File: src/rtl/sr_cmd_sequencer.sv
// sr_cmd_sequencer: buffers set/clear requests in a small FIFO and replays
// them to an SR flop as isolated one-cycle S or R pulses. Each pulse is
// confirmed against the flop's Q (or times out), followed by an idle gap.
// S and R come from one command bit and are never high together.
module sr_cmd_sequencer #(
    parameter int DEPTH   = 4,
    parameter int GAP     = 2,
    parameter int TIMEOUT = 8
) (
    input  logic                   clk,
    input  logic                   rst,
    input  logic                   set_req,
    input  logic                   clr_req,
    input  logic                   q_fb,
    output logic                   S,
    output logic                   R,
    output logic                   busy,
    output logic [$clog2(DEPTH):0] count,
    output logic                   full,
    output logic                   ovf,
    output logic                   conflict,
    output logic                   tmo
);
    localparam int AW   = $clog2(DEPTH);
    localparam int CMAX = (TIMEOUT > GAP) ? TIMEOUT : GAP;
    localparam int CW   = $clog2(CMAX + 1);
    localparam logic [AW:0] FULL_CNT = DEPTH[AW:0];

    typedef enum logic [1:0] {
        ST_IDLE,
        ST_DRIVE,
        ST_WAIT,
        ST_GAP
    } state_t;

    state_t          state_q, state_d;
    logic [DEPTH-1:0] mem_q, mem_d;
    logic [AW-1:0]   wr_ptr_q, wr_ptr_d;
    logic [AW-1:0]   rd_ptr_q, rd_ptr_d;
    logic [AW:0]     count_q, count_d;
    logic            cmd_q, cmd_d;
    logic [CW-1:0]   cnt_q, cnt_d;
    logic            s_q, s_d;
    logic            r_q, r_d;
    logic            ovf_q, ovf_d;
    logic            conflict_q, conflict_d;
    logic            tmo_q, tmo_d;

    logic            is_full;
    logic            req_one;
    logic            push;
    logic            pop;
    logic            head;

    // Next-state: FIFO push/pop bookkeeping, sticky flags and the pulse FSM
    always_comb begin
        state_d    = state_q;
        mem_d      = mem_q;
        wr_ptr_d   = wr_ptr_q;
        rd_ptr_d   = rd_ptr_q;
        cmd_d      = cmd_q;
        cnt_d      = cnt_q;
        ovf_d      = ovf_q;
        conflict_d = conflict_q;
        tmo_d      = tmo_q;
        s_d        = 1'b0;
        r_d        = 1'b0;

        is_full = (count_q == FULL_CNT);
        req_one = set_req ^ clr_req;
        head    = mem_q[rd_ptr_q];
        // A pop only happens from IDLE, so a full FIFO can still accept on
        // the edge that frees a slot.
        pop     = (state_q == ST_IDLE) && (count_q != '0);
        push    = req_one && (!is_full || pop);

        if (set_req && clr_req)
            conflict_d = 1'b1;
        if (req_one && is_full && !pop)
            ovf_d = 1'b1;

        if (push) begin
            mem_d[wr_ptr_q] = set_req;
            wr_ptr_d        = wr_ptr_q + 1'b1;
        end
        if (pop)
            rd_ptr_d = rd_ptr_q + 1'b1;
        count_d = count_q + {{AW{1'b0}}, push} - {{AW{1'b0}}, pop};

        case (state_q)
            ST_IDLE: begin
                if (pop) begin
                    // Pulse is registered on the same edge DRIVE is entered
                    cmd_d   = head;
                    s_d     = head;
                    r_d     = ~head;
                    state_d = ST_DRIVE;
                end
            end
            ST_DRIVE: begin
                cnt_d   = '0;
                state_d = ST_WAIT;
            end
            ST_WAIT: begin
                if (q_fb == cmd_q) begin
                    cnt_d   = '0;
                    state_d = (GAP == 0) ? ST_IDLE : ST_GAP;
                end else if (int'(cnt_q) >= TIMEOUT - 1) begin
                    tmo_d   = 1'b1;
                    cnt_d   = '0;
                    state_d = (GAP == 0) ? ST_IDLE : ST_GAP;
                end else begin
                    cnt_d = cnt_q + 1'b1;
                end
            end
            ST_GAP: begin
                if (int'(cnt_q) >= GAP - 1) begin
                    cnt_d   = '0;
                    state_d = ST_IDLE;
                end else begin
                    cnt_d = cnt_q + 1'b1;
                end
            end
            default: state_d = ST_IDLE;
        endcase
    end

    // State register; reset discards the FIFO, pending command and flags
    always_ff @(posedge clk) begin
        if (rst) begin
            state_q    <= ST_IDLE;
            mem_q      <= '0;
            wr_ptr_q   <= '0;
            rd_ptr_q   <= '0;
            count_q    <= '0;
            cmd_q      <= 1'b0;
            cnt_q      <= '0;
            s_q        <= 1'b0;
            r_q        <= 1'b0;
            ovf_q      <= 1'b0;
            conflict_q <= 1'b0;
            tmo_q      <= 1'b0;
        end else begin
            state_q    <= state_d;
            mem_q      <= mem_d;
            wr_ptr_q   <= wr_ptr_d;
            rd_ptr_q   <= rd_ptr_d;
            count_q    <= count_d;
            cmd_q      <= cmd_d;
            cnt_q      <= cnt_d;
            s_q        <= s_d;
            r_q        <= r_d;
            ovf_q      <= ovf_d;
            conflict_q <= conflict_d;
            tmo_q      <= tmo_d;
        end
    end

    assign S        = s_q;
    assign R        = r_q;
    assign count    = count_q;
    assign full     = (count_q == FULL_CNT);
    assign ovf      = ovf_q;
    assign conflict = conflict_q;
    assign tmo      = tmo_q;
    assign busy     = (count_q != '0) || (state_q != ST_IDLE);

endmodule

File: config.mk
export PLATFORM = asap7
export DESIGN_NAME = sr_cmd_sequencer
export DESIGN_NICKNAME = d
export VERILOG_FILES = /design/src/rtl/sr_cmd_sequencer.sv
export SDC_FILE = /design/constraint.sdc
export NUM_CORES = 1
export LEC_CHECK = 0
export ABC_AREA = 0
export BUFFER_PORTS_ARGS = -buffer_cell BUFx2_ASAP7_75t_R
export CORE_ASPECT_RATIO = 1.2
export CORE_MARGIN = 2.5
export CORE_UTILIZATION = 57
export CORNER = TC
export CTS_CLUSTER_DIAMETER = 50
export DETAILED_ROUTE_END_ITERATION = 8
export PLACE_DENSITY = 0.79
export SLEW_MARGIN = 40
export SYNTH_ARGS = -nofsm -noshare
export SYNTH_HDL_FRONTEND = slang
export SYNTH_SLANG_ARGS = --single-unit
File: constraint.sdc
# times in ps, capacitances in fF
create_clock -name clk -period 419 [get_ports clk]
set_clock_uncertainty 10 [all_clocks]
set_input_delay 41.9 -clock clk [delete_from_list [all_inputs] [get_ports clk]]
set_output_delay 41.9 -clock clk [all_outputs]
set_load 0.5 [all_outputs]
Word-level counts from Yosys, hierarchy flattened

Index checks and enable logic that the tools add are counted.

Add/sub/neg operators: 5
Magnitude comparators: 5
Equality and inequality tests: 8
Muxes and demuxes: 14
Bitwise gates (word level): 5
Reductions and logical operators: 18

Operators by type and width:

| operator                                                                             | count |
|---|---|
| 4-bit 2-to-1 mux                                                                     | 3 |
| 4-bit one-hot mux with 3 select lines                                                | 1 |
| 2-bit 2-to-1 mux                                                                     | 4 |
| 2-bit one-hot mux with 4 select lines                                                | 1 |
| 1-bit logical AND                                                                    | 6 |
| 2-bit by 3-bit less-than comparator with 1-bit output (second input constant)        | 2 |
| 3-bit AND reduction                                                                  | 2 |
| 3-bit nonzero test                                                                   | 2 |
| 2-bit by 1-bit adder with 2-bit output (second input constant)                       | 2 |
| 4-bit by 1-bit adder with 4-bit output (second input constant)                       | 1 |
| 4-bit bitwise mux                                                                    | 1 |
| 2-bit == test (second input constant)                                                | 2 |
| 4-bit by 1-bit greater-or-equal comparator with 1-bit output (second input constant) | 1 |
| 4-bit by 3-bit greater-or-equal comparator with 1-bit output (second input constant) | 1 |
| 2-bit != test (second input constant)                                                | 2 |
| 1-bit NOT                                                                            | 4 |
| 3-bit by 1-bit adder with 3-bit output                                               | 1 |
| 3-bit == test (second input constant)                                                | 1 |
| 3-bit != test (second input constant)                                                | 1 |
| 3-bit OR reduction                                                                   | 1 |
| 3-bit by 1-bit subtractor with 3-bit output                                          | 1 |
| 1-bit binary-select mux with 2-bit select                                            | 1 |
| 1-bit demux with 2-bit select                                                        | 1 |
| 2-bit by 1-bit == test with 1-bit output (second input constant)                     | 1 |
| 9 further kinds                                                                      | 12 |

Bits in registers: 23
Output and inout bits: 10
Logic and storage cells: 67

Longest topological paths before layout

Gate-level depths: netlist of run 1.

Depth in word-level cells: 6
Depth in mapped cells: 10
Gate-level depth less buffers: 8

Worst setup path after synthesis of run 1

No wires, ideal clock.

Kind: reg-to-reg
From: reg count_q[1] (netlist: count[1])
To: reg count_q[2] (netlist: count[2])
Setup time: 17.3 ps
Arrival: 289.7 ps
Data required time: 391.7 ps
Setup slack: 102.0 ps
Cell stages (with the launch flop): 10
Period minus slack after synthesis: 317.0 ps
Cells stage by stage: DFFHQNx1 BUFx2 AND3x1 OA21x2 NOR2x1 OR2x2 FAx1 XNOR2x2 XNOR2x2 AND2x2

Cells in the longest elaborated chain, start to end: 6
Elaborated cells on any way between the ends: 8

Ends and longest elaborated chain:

| item                                                   | RTL line | text |
|---|---|---|
| from (decl)                                            | 40       | `logic [AW:0] count_q, count_d;` |
| from (signal assigned)                                 | 148      | `count_q <= count_d;` |
| 3-bit == test or 3-bit nonzero test (tied branches)    | 69, 74   |  |
| 1-bit logical NOT or 1-bit logical AND (tied branches) | 75, 74   |  |
| 1-bit logical OR                                       | 75       | `push = req_one && (!is_full \|\| pop);` |
| 1-bit logical AND                                      | 75       |  |
| 3-bit by 1-bit adder with 3-bit output                 | 88       | `count_d = count_q + {{AW{1'b0}}, push} - {{AW{1'b0}}, pop};` |
| 3-bit by 1-bit subtractor with 3-bit output *          | 88       |  |

Mark *: on every way between the ends. The rest lies on a longest branch, timed or not.
A chain may end at the register's enable or synchronous reset.

Worst setup path in the final report of run 1

From: reg count_q[0] (netlist: count[0])
To: reg count_q[2] (netlist: count[2])

The elaborated chain is that of the path after synthesis.

==> impl_metrics.py, run 1 <==
metrics = {
    "routing": {
        "drc": 0,
        "drtAntennaViolNets": 0,
        "viasPerCell": 6.25,
        "wire_per_inst_um": 1.57,
        "vias": 1181,
        "drt-initial-drc-count": 89,
        "first_pass_iters": 2,
        "drt_wl_total_um": 297,
    },
    "timing": {
        "rsz0062_at_grt": "false",
        "setup_viol": 0,
        "max-slew-margin-rel_pct": 61.0,
        "tightestPinTransition_ps": 125,
        "hold_viol_final": 0,
        "period_needed_ps": 339,
        "final-max-slew-violation-count": 0,
        "tns_ps": 0,
        "max_freq_mhz": 2950,
        "fin_crit_sh_pct": 80.9,
    },
    "cells_and_area": {
        "nNetsFinal": 155,
        "final_cell_mix": "22 x DFFHQNx1, 20 x INVx1, 18 x BUFx2",
        "register_area_sq_um": 6.42,
        "syn_to_final_growth_pct": 11.0,
        "fin_util_pct": 68.6,
        "drive_gt1_share_pct": 38.8,
        "final_common_cell": "DFFHQNx1",
        "multi_input_area_sq_um": 9.35,
        "antenna_cells": 0,
        "nFillCells": 145,
    },
    "hold_path": {
        "min-delay-start": "rst",
        "hold_path_class": "input port to flip-flop",
        "whs_path_depth": 3,
        "holdPathEnd": "wr_ptr_q[1]$_SDFFE_PP0P_",
    },
    "setup_path": {
        "slowest_stage": "DFFHQNx1",
        "path_max_fanout": 9,
        "crit-reg2reg-launch": "count[0]$_SDFF_PP0_",
        "reg2reg_slack_ps": 80,
        "worst_r2r_endpoint": "count[2]$_SDFF_PP0_",
        "worst_ep_required_time_ps": 449,
        "critPathArrivalTime_ps": 369,
        "timing.critical_path.buf_inv": 0,
        "cp-end-kind": "flip-flop",
        "critPathMostFrequentCell": "XNOR2x2",
        "start_kind": "flip-flop",
        "critPathLaunch": "count[0]$_SDFF_PP0_",
        "worstRegToRegCells": 8,
        "worst_path_largest_cell_delay_ps": 86,
        "critPathKind": "flip-flop to flip-flop",
        "path_delay_family": "simple AND/OR/NAND/NOR gates",
        "crit_chain": "AND3x1 > OA21x2 > NOR2x1 > OR2x2 > FAx1 > XNOR2x2 > XNOR2x2 > AND2x2",
    },
    "global_route": {
        "grt_pass1_vias": 1053,
        "grt_max_degree": 22,
        "overflow": 0,
        "grt_first_pass_wirelength_um": 479,
        "grt_usage_pct": 3.25,
    },
    "floorplan": {
        "initial_utilization_pct": 61.8,
        "io_pins": 15,
        "die_area_sq_um": 111,
        "core_sq_um": 28.2,
        "rows": 21,
        "die_x_um": 10.0,
        "fp.dieH_um": 11.1,
    },
    "run": {
        "max_cap_viol_count": 0,
    },
    "clock_network": {
        "clk_latency_ps": 47,
        "clock-root-buffer": "BUFx2",
        "cts_buffer_depth": 2,
        "cts_setup_buffers": 0,
        "cts.clk_slew.worst_paths_ps": 36,
        "cts_sinks": 22,
        "cts_tree": "built",
        "cts_buffers": 3,
        "cts_max_level": 1,
    },
    "synth": {
        "yosysSeqAreaShare_pct": 36.9,
        "synthCells": 135,
        "synth_cell_types": 34,
        "ys.warnings.count": 1,
        "syn_area_per_cell_sq_um": 0.129,
        "synth_seq_cells": 22,
        "syn-num-nets": 141,
        "syn_area_sq_um": 17.4,
    },
    "pwr": {
        "p_leak_nw": 15.8,
        "p_per_area_nw_per_um2": 14700,
        "irDropWorstVdd_uv": 7630,
    },
    "placement": {
        "place_hpwl_um": 232,
        "port_buffers": 14,
        "gp_congestion": 0.503,
    },
    "run_status": {
        "status": "finished, final reports clean",
    },
}
layer usage:
layer  part of all wire (%)  track usage (%)  wire [um]
M4                       13             2.12         40
M3                       48             5.96        142
M7                        0                0          0
M2                       37             6.98        110
M6                        0                0          0
M5                      1.3            0.871          4
area by class of cell:
cell class | instances | share of cell area (%)
flip-flops and latches | 22 | 33.2
repair buffers | 16 | 6.11
inverters | 21 | 4.83
clock buffers | 3 | 1.13
well taps | 42 | 6.34
multi-input cells | 85 | 48.4
power breakdown:
part,internal [W],total [W],switching (W)
clock network,0.00000752,0.0000257,0.0000182
logic,0.0000795,0.000145,0.0000657
registers,0.0000907,0.000114,0.0000230
total,0.000178,0.000285,0.000107
state kept, by name (all words and copies together) (netlist names), 2 cells and up:
signal,count
cnt_q,3
count,3
mem_q,4
rd_ptr_q,2
state_q,2
wr_ptr_q,2
synthesized netlist by cell type:
cell / instances / share of area (%)
NOR2x1: 6 / 3.0
AO32x1: 1 / 0.67
AOI22x1: 1 / 0.84
AO21x2: 1 / 0.59
AND5x1: 1 / 0.67
DFFHQNx1: 22 / 37
BUFx2: 3 / 1.3
OR3x1: 4 / 2.0
INVx2: 1 / 0.34
AND3x1: 12 / 6.0
OA211x2: 11 / 7.4
OR2x2: 2 / 1.0
XNOR2x2: 5 / 4.6
OA31x2: 1 / 1.3
NAND2x1: 5 / 2.5
FAx1: 1 / 1.2
XNOR2x1: 1 / 1.0
AND2x2: 9 / 4.5
NAND2x2: 1 / 0.84
AOI211x1: 1 / 1.0
AOI21x1: 1 / 0.67
XOR2x2: 1 / 0.92
AO21x1: 6 / 3.0
AO31x2: 1 / 1.3
AND2x4: 1 / 0.84
AND4x1: 1 / 0.59
OAI21x1: 3 / 2.0
AO221x1: 2 / 1.7
INVx1: 20 / 5.0
OR4x1: 2 / 1.2
BUFx4f: 1 / 0.67
BUFx3: 1 / 0.50
OA21x2: 4 / 2.3
BUFx6f: 2 / 1.7
how the worst max path moves through the flow:
stage / to / slack, ps / cells after the start
final: count[2]$_SDFF_PP0_ / 80 / 8
after CTS: count[2]$_SDFF_PP0_ / 82 / 8
after global routing: count[2]$_SDFF_PP0_ / 73 / 8
after floorplan: count[2]$_SDFF_PP0_ / 102 / 9
after detailed placement: count[2]$_SDFF_PP0_ / 80 / 8
after global placement: count[2]$_SDFF_PP0_ / 84 / 8
cell families after synthesis:
family | synth area share, %
compound gates | 22.8
xor+xnor | 6.53
fa+ha+maj | 1.17
buf+inv | 9.46
flops | 36.9
simple gates | 23.2
repair_timing:
item,CTS,global route
gates resized for setup,0,0
hold buffers,1,0
hold endpoints to repair,2,0
worst reg2reg max path, delay by kind of cell, from the launching register on:
kind                       cells  stage delay (ps)
AOI/OAI and AO/OA              1               33
and+or+nand+nor                4              109
DFF                            1               86
adders and majority gates      1               24
xor gates and xnor gates       2               69
through the flow:
stage | std cells | hold WS [ps] | setup slack, ps | power [W] | cell area, sq um
final | 189 | 11.6 | 80.0 | 0.000285 | 19.3
after global routing | 189 | 10.3 | 73.2 | 0.000295 | 19.3
after CTS | 189 | 10.6 | 82.1 | 0.000285 | 19.3
after detailed placement | 185 | 52.8 | 79.9 | 0.000261 | 19.0
after global placement | 185 | 51.8 | 84.4 | 0.000258 | 19.0
after floorplan | 135 | 26.6 | 102 | 0.000247 | 17.4
(Power assumes the default switching activity.)
==> run 2: changes to the inputs <==
Settings changed: CORE_UTILIZATION 57 to 52, PLACE_DENSITY 0.79 to 0.77.
Clock period 419 ps to 290 ps, I/O delays scaled along.
==> impl_metrics.py, run 2 (synthesized netlist as in run 1, its figures left out) <==
metrics = {
    "run_status": {
        "status": "finished with violations",
        "violations": "negative setup slack",
    },
    "routing": {
        "drtAntennaViolNets": 0,
        "viasPerCell": 5.92,
        "drt_wl_total_um": 296,
        "drc": 0,
        "drt-initial-drc-count": 25,
        "vias": 1208,
        "first_pass_iters": 3,
        "wire_per_inst_um": 1.45,
    },
    "floorplan": {
        "die_area_sq_um": 117,
        "die_x_um": 10.3,
        "io_pins": 15,
        "core_sq_um": 31.1,
        "rows": 22,
        "initial_utilization_pct": 56.0,
        "fp.dieH_um": 11.3,
    },
    "setup_path": {
        "worst_ep_required_time_ps": 316,
        "crit_chain": "BUFx3 > AOI22x1 > OA21x2 > NOR2x1 > OR2x2 > FAx1 > XNOR2x2 > XNOR2x2 > AND2x2",
        "worst_r2r_endpoint": "count[2]$_SDFF_PP0_",
        "worstRegToRegCells": 9,
        "path_depth": 9,
        "crit-reg2reg-launch": "count[0]$_SDFF_PP0_",
        "slowest_stage": "DFFHQNx1",
        "worst_path_largest_cell_delay_ps": 69,
        "critPathMostFrequentCell": "XNOR2x2",
        "path_delay_family": "flip-flops",
        "start_kind": "flip-flop",
        "critPathArrivalTime_ps": 336,
        "cp-end-kind": "flip-flop",
        "reg2reg_slack_ps": -20,
        "critPathKind": "flip-flop to flip-flop",
        "timing.critical_path.buf_inv": 1,
        "path_max_fanout": 4,
    },
    "timing": {
        "tightestPinTransition_ps": 122,
        "fin_crit_sh_pct": 107,
        "tns_ps": -20.0,
        "max-slew-margin-rel_pct": 61.7,
        "period_needed_ps": 310,
        "fin_ws_ps": -20.0,
        "rsz0062_at_grt": "true",
        "setup_viol": 1,
        "max_freq_mhz": 3230,
        "hold_viol_final": 0,
        "final-max-slew-violation-count": 0,
    },
    "cells_and_area": {
        "largest_register_ff_count": 4,
        "register_area_sq_um": 6.42,
        "multi_input_area_sq_um": 9.36,
        "final_cell_mix": "22 x DFFHQNx1, 20 x INVx1, 19 x BUFx2",
        "regMostFlops": "mem_q",
        "antenna_cells": 0,
        "nFillCells": 173,
        "nNetsFinal": 168,
        "final_common_cell": "DFFHQNx1",
        "syn_to_final_growth_pct": 17.8,
        "fin_cells": 204,
        "drive_gt1_share_pct": 44.4,
    },
    "placement": {
        "gp_congestion": 0.481,
        "place_hpwl_um": 236,
        "pre_cts_ws_ps": -18.1,
        "port_buffers": 14,
        "place_inst": 199,
    },
    "global_route": {
        "grt_pass1_vias": 1152,
        "grt_max_degree": 22,
        "grt_usage_pct": 3.18,
        "grt_first_pass_wirelength_um": 490,
        "overflow": 0,
    },
    "pwr": {
        "p_leak_nw": 17.5,
        "irDropWorstVdd_uv": 10700,
        "p_per_area_nw_per_um2": 21500,
    },
    "clock_network": {
        "post_cts_resized": 0,
        "cts_max_level": 1,
        "clock-root-buffer": "BUFx2",
        "cts_tree": "built",
        "cts_sinks": 22,
        "cts_buffer_depth": 2,
        "cts_buffers": 3,
        "clk_latency_ps": 47,
        "cts_setup_buffers": 0,
        "cts.clk_slew.worst_paths_ps": 35,
    },
    "run": {
        "max_cap_viol_count": 0,
    },
    "hold_path": {
        "hold_path_class": "input port to flip-flop",
        "min-delay-start": "clr_req",
        "whs_path_depth": 3,
        "holdPathEnd": "conflict$_SDFFE_PP0P_",
    },
}
## run 2: where the power goes
part	switching, W	total, W	internal [W]	leakage, nW
Combinational	0.000107	0.000248	0.000142	12.4
Clock	0.0000252	0.0000360	0.0000109	0.205
Sequential	0.0000265	0.000158	0.000131	4.91
## run 2: final cells by class
type / count / share of cell area, %
Inverter: 21 / 4.55
Timing Repair Buffer: 29 / 11.2
Multi-Input combinational cell: 85 / 45.6
Clock buffer: 3 / 1.07
Tap cell: 44 / 6.25
Sequential cell: 22 / 31.3
## run 2: how the worst max path moves through the flow
stage                               end               startpoint
floorplan           count[2]$_SDFF_PP0_  state_q[1]$_SDFFE_PP0P_
global placement    count[2]$_SDFF_PP0_      count[0]$_SDFF_PP0_
detailed placement  count[2]$_SDFF_PP0_      count[0]$_SDFF_PP0_
CTS                 count[2]$_SDFF_PP0_      count[0]$_SDFF_PP0_
global route        count[2]$_SDFF_PP0_      count[0]$_SDFF_PP0_
finish              count[2]$_SDFF_PP0_      count[0]$_SDFF_PP0_
## run 2: tightest hold or removal path, cell delays in order
cell	delay, ps
BUFx2	20
AO21x1	20
AND2x2	18
## run 2: what timing repair did
action	CTS	global route
endpoints found under the setup margin	1	1
endpoints found under the hold margin	2	0
hold buffers	2	0
pin swaps	0	0
## run 2: through the flow
step                      hold WS [ps]  area [sq um]  power, W  utilization [%]
final                             10.4          20.5  0.000442             65.9
after global routing              9.49          20.5  0.000460             65.9
after CTS                         9.76          20.5  0.000445             65.9
after detailed placement          39.6          20.1  0.000410             64.8
after global placement            39.1          20.1  0.000406             64.8
after floorplan                   13.7          17.4  0.000359                -
## run 2: layer usage
layer	up-vias	GRT usage, %	wire length [um]
M3	43	6.64	147
M1	503	-	-
M4	7	1.85	31
M2	655	5.83	108
M6	0	0	0
M7	-	0	0
M5	0	1.10	8
==> run 3: changes to the inputs <==
Settings changed: PLACE_DENSITY 0.77 to 0.83, SLEW_MARGIN 40 to default.
==> impl_metrics.py, run 3 (synthesized netlist as in run 1, its figures left out) <==
metrics = {
    "timing": {
        "setup_viol": 1,
        "max_freq_mhz": 3230,
        "final-max-slew-violation-count": 0,
        "rsz0062_at_grt": "true",
        "fin_ws_ps": -19.1,
        "hold_viol_final": 0,
        "tightestPinTransition_ps": 123,
        "tns_ps": -19.1,
        "fin_crit_sh_pct": 107,
        "max-slew-margin-rel_pct": 61.5,
        "period_needed_ps": 309,
        "whs_ps": 6.71,
    },
    "setup_path": {
        "path_delay_family": "flip-flops",
        "path_max_fanout": 4,
        "start_kind": "flip-flop",
        "crit_chain": "BUFx3 > AOI22x1 > OA21x2 > NOR2x1 > OR2x2 > FAx1 > XNOR2x2 > XNOR2x2 > AND2x2",
        "cp-end-kind": "flip-flop",
        "critPathArrivalTime_ps": 338,
        "timing.critical_path.buf_inv": 1,
        "critPathKind": "flip-flop to flip-flop",
        "worst_ep_required_time_ps": 318,
        "critPathMostFrequentCell": "XNOR2x2",
        "worst_path_largest_cell_delay_ps": 70,
        "slowest_stage": "DFFHQNx1",
    },
    "routing": {
        "vias": 1231,
        "wire_per_inst_um": 1.49,
        "drt_wl_total_um": 306,
        "drtAntennaViolNets": 0,
        "first_pass_iters": 2,
        "drt-initial-drc-count": 23,
        "viasPerCell": 6.00,
        "drc": 0,
    },
    "run_status": {
        "violations": "negative setup slack",
        "status": "finished with violations",
    },
    "floorplan": {
        "initial_utilization_pct": 56.0,
        "rows": 22,
        "core_sq_um": 31.1,
        "die_x_um": 10.3,
        "fp.dieH_um": 11.3,
        "die_area_sq_um": 117,
        "io_pins": 15,
    },
    "clock_network": {
        "clk_latency_ps": 49,
        "cts_buffer_depth": 2,
        "cts_buffers": 3,
        "cts_tree": "built",
        "cts.clk_slew.worst_paths_ps": 40,
        "clock-root-buffer": "BUFx2",
        "cts_sinks": 22,
        "cts_max_level": 1,
        "post_cts_resized": 0,
    },
    "pwr": {
        "p_comb_share_pct": 55.4,
        "power_w": 0.000452,
        "clock_power_share_pct": 9.9,
        "p_leak_nw": 17.6,
        "p_sw_share_pct": 35.9,
        "power_frac_seq_pct": 34.7,
        "switchingPower_w": 0.000162,
        "p_per_area_nw_per_um2": 21900,
        "irDropWorstVdd_uv": 11900,
        "p_int_w": 0.000290,
    },
    "cells_and_area": {
        "nFillCells": 155,
        "largest_register_ff_count": 4,
        "fin_util_pct": 66.3,
        "final_common_cell": "DFFHQNx1",
        "syn_to_final_growth_pct": 18.5,
        "antenna_cells": 0,
        "final_cell_mix": "22 x DFFHQNx1, 20 x INVx1, 19 x BUFx2",
        "regMostFlops": "mem_q",
        "drive_gt1_share_pct": 44.7,
        "nNetsFinal": 168,
    },
    "global_route": {
        "grt_first_pass_wirelength_um": 498,
        "overflow": 0,
        "grt_usage_pct": 3.21,
        "grt_pass1_vias": 1145,
        "grt_max_degree": 22,
    },
    "placement": {
        "port_buffers": 14,
        "place_hpwl_um": 245,
        "pre_cts_ws_ps": -17.7,
        "gp_congestion": 0.509,
    },
    "hold_path": {
        "hold_path_class": "input port to flip-flop",
    },
    "run": {
        "max_cap_viol_count": 0,
    },
}
## run 3: cell types whose count changed in the layout (fill, tap and decap cells not counted), sizes merged
cell and change:
BUF +1
## run 3: final cells by class
type	count	area, sq um	share of cell area [%]
sequential	22	6.42	31.1
timing repair buffer	29	2.30	11.2
clock buffer	4	0.335	1.63
inverter	21	0.933	4.52
multi-input combinational	85	9.36	45.4
tap	44	1.28	6.22
## run 3: per-layer routing
layer / part of all wire, % / up-vias / GRT usage [%] / wire length (um)
M1: - / 504 / - / -
M2: 36 / 656 / 6.01 / 109
M3: 50 / 64 / 6.59 / 152
M4: 12 / 7 / 2.05 / 38
M5: 2.0 / 0 / 0.921 / 6
M6: 0 / 0 / 0 / 0
M7: 0 / - / 0 / 0
## run 3: power groups by stage
stage          logic (W)  clock network [W]  registers (W)
3_5_place_dp    0.000250                  0       0.000161
4_1_cts         0.000252          0.0000447       0.000157
2_1_floorplan   0.000206                  0       0.000153
6_report        0.000250          0.0000447       0.000157
3_3_place_gp    0.000245                  0       0.000160
5_1_grt         0.000262          0.0000475       0.000159
## run 3: path summary, 6_finish.rpt
check | start | endpoint | slack (ps) | depth (start not counted)
worst max register to register | count[0]$_SDFF_PP0_ | count[2]$_SDFF_PP0_ | -19 | 9
worst min register to register | tmo$_SDFFE_PP0P_ | tmo$_SDFFE_PP0P_ | 56 | 2
worst min-delay path | clr_req | conflict$_SDFFE_PP0P_ | 7 | 3
worst max-delay path | count[0]$_SDFF_PP0_ | count[2]$_SDFF_PP0_ | -19 | 9
## run 3: stage by stage
| stage | instance area, sq um | instances |
|---|---|---|
| finish | 20.6 | 205 |
| global route | 20.6 | 205 |
| CTS | 20.6 | 205 |
| detailed placement | 20.1 | 199 |
| global placement | 20.1 | 199 |
| floorplan | 17.4 | 135 |
## run 3: what timing repair did
item,in CTS,in global routing
endpoints found under the setup margin,1,1
hold buffers,2,0
setup buffers,0,0
endpoints found under the hold margin,2,0
## run 3: worst reg2reg max path, stage delays in order, from the launching register on
cell and delay, ps:
DFFHQNx1 70, BUFx3 29, AOI22x1 14, OA21x2 27, NOR2x1 13, OR2x2 26
FAx1 24, XNOR2x2 41, XNOR2x2 28, AND2x2 19
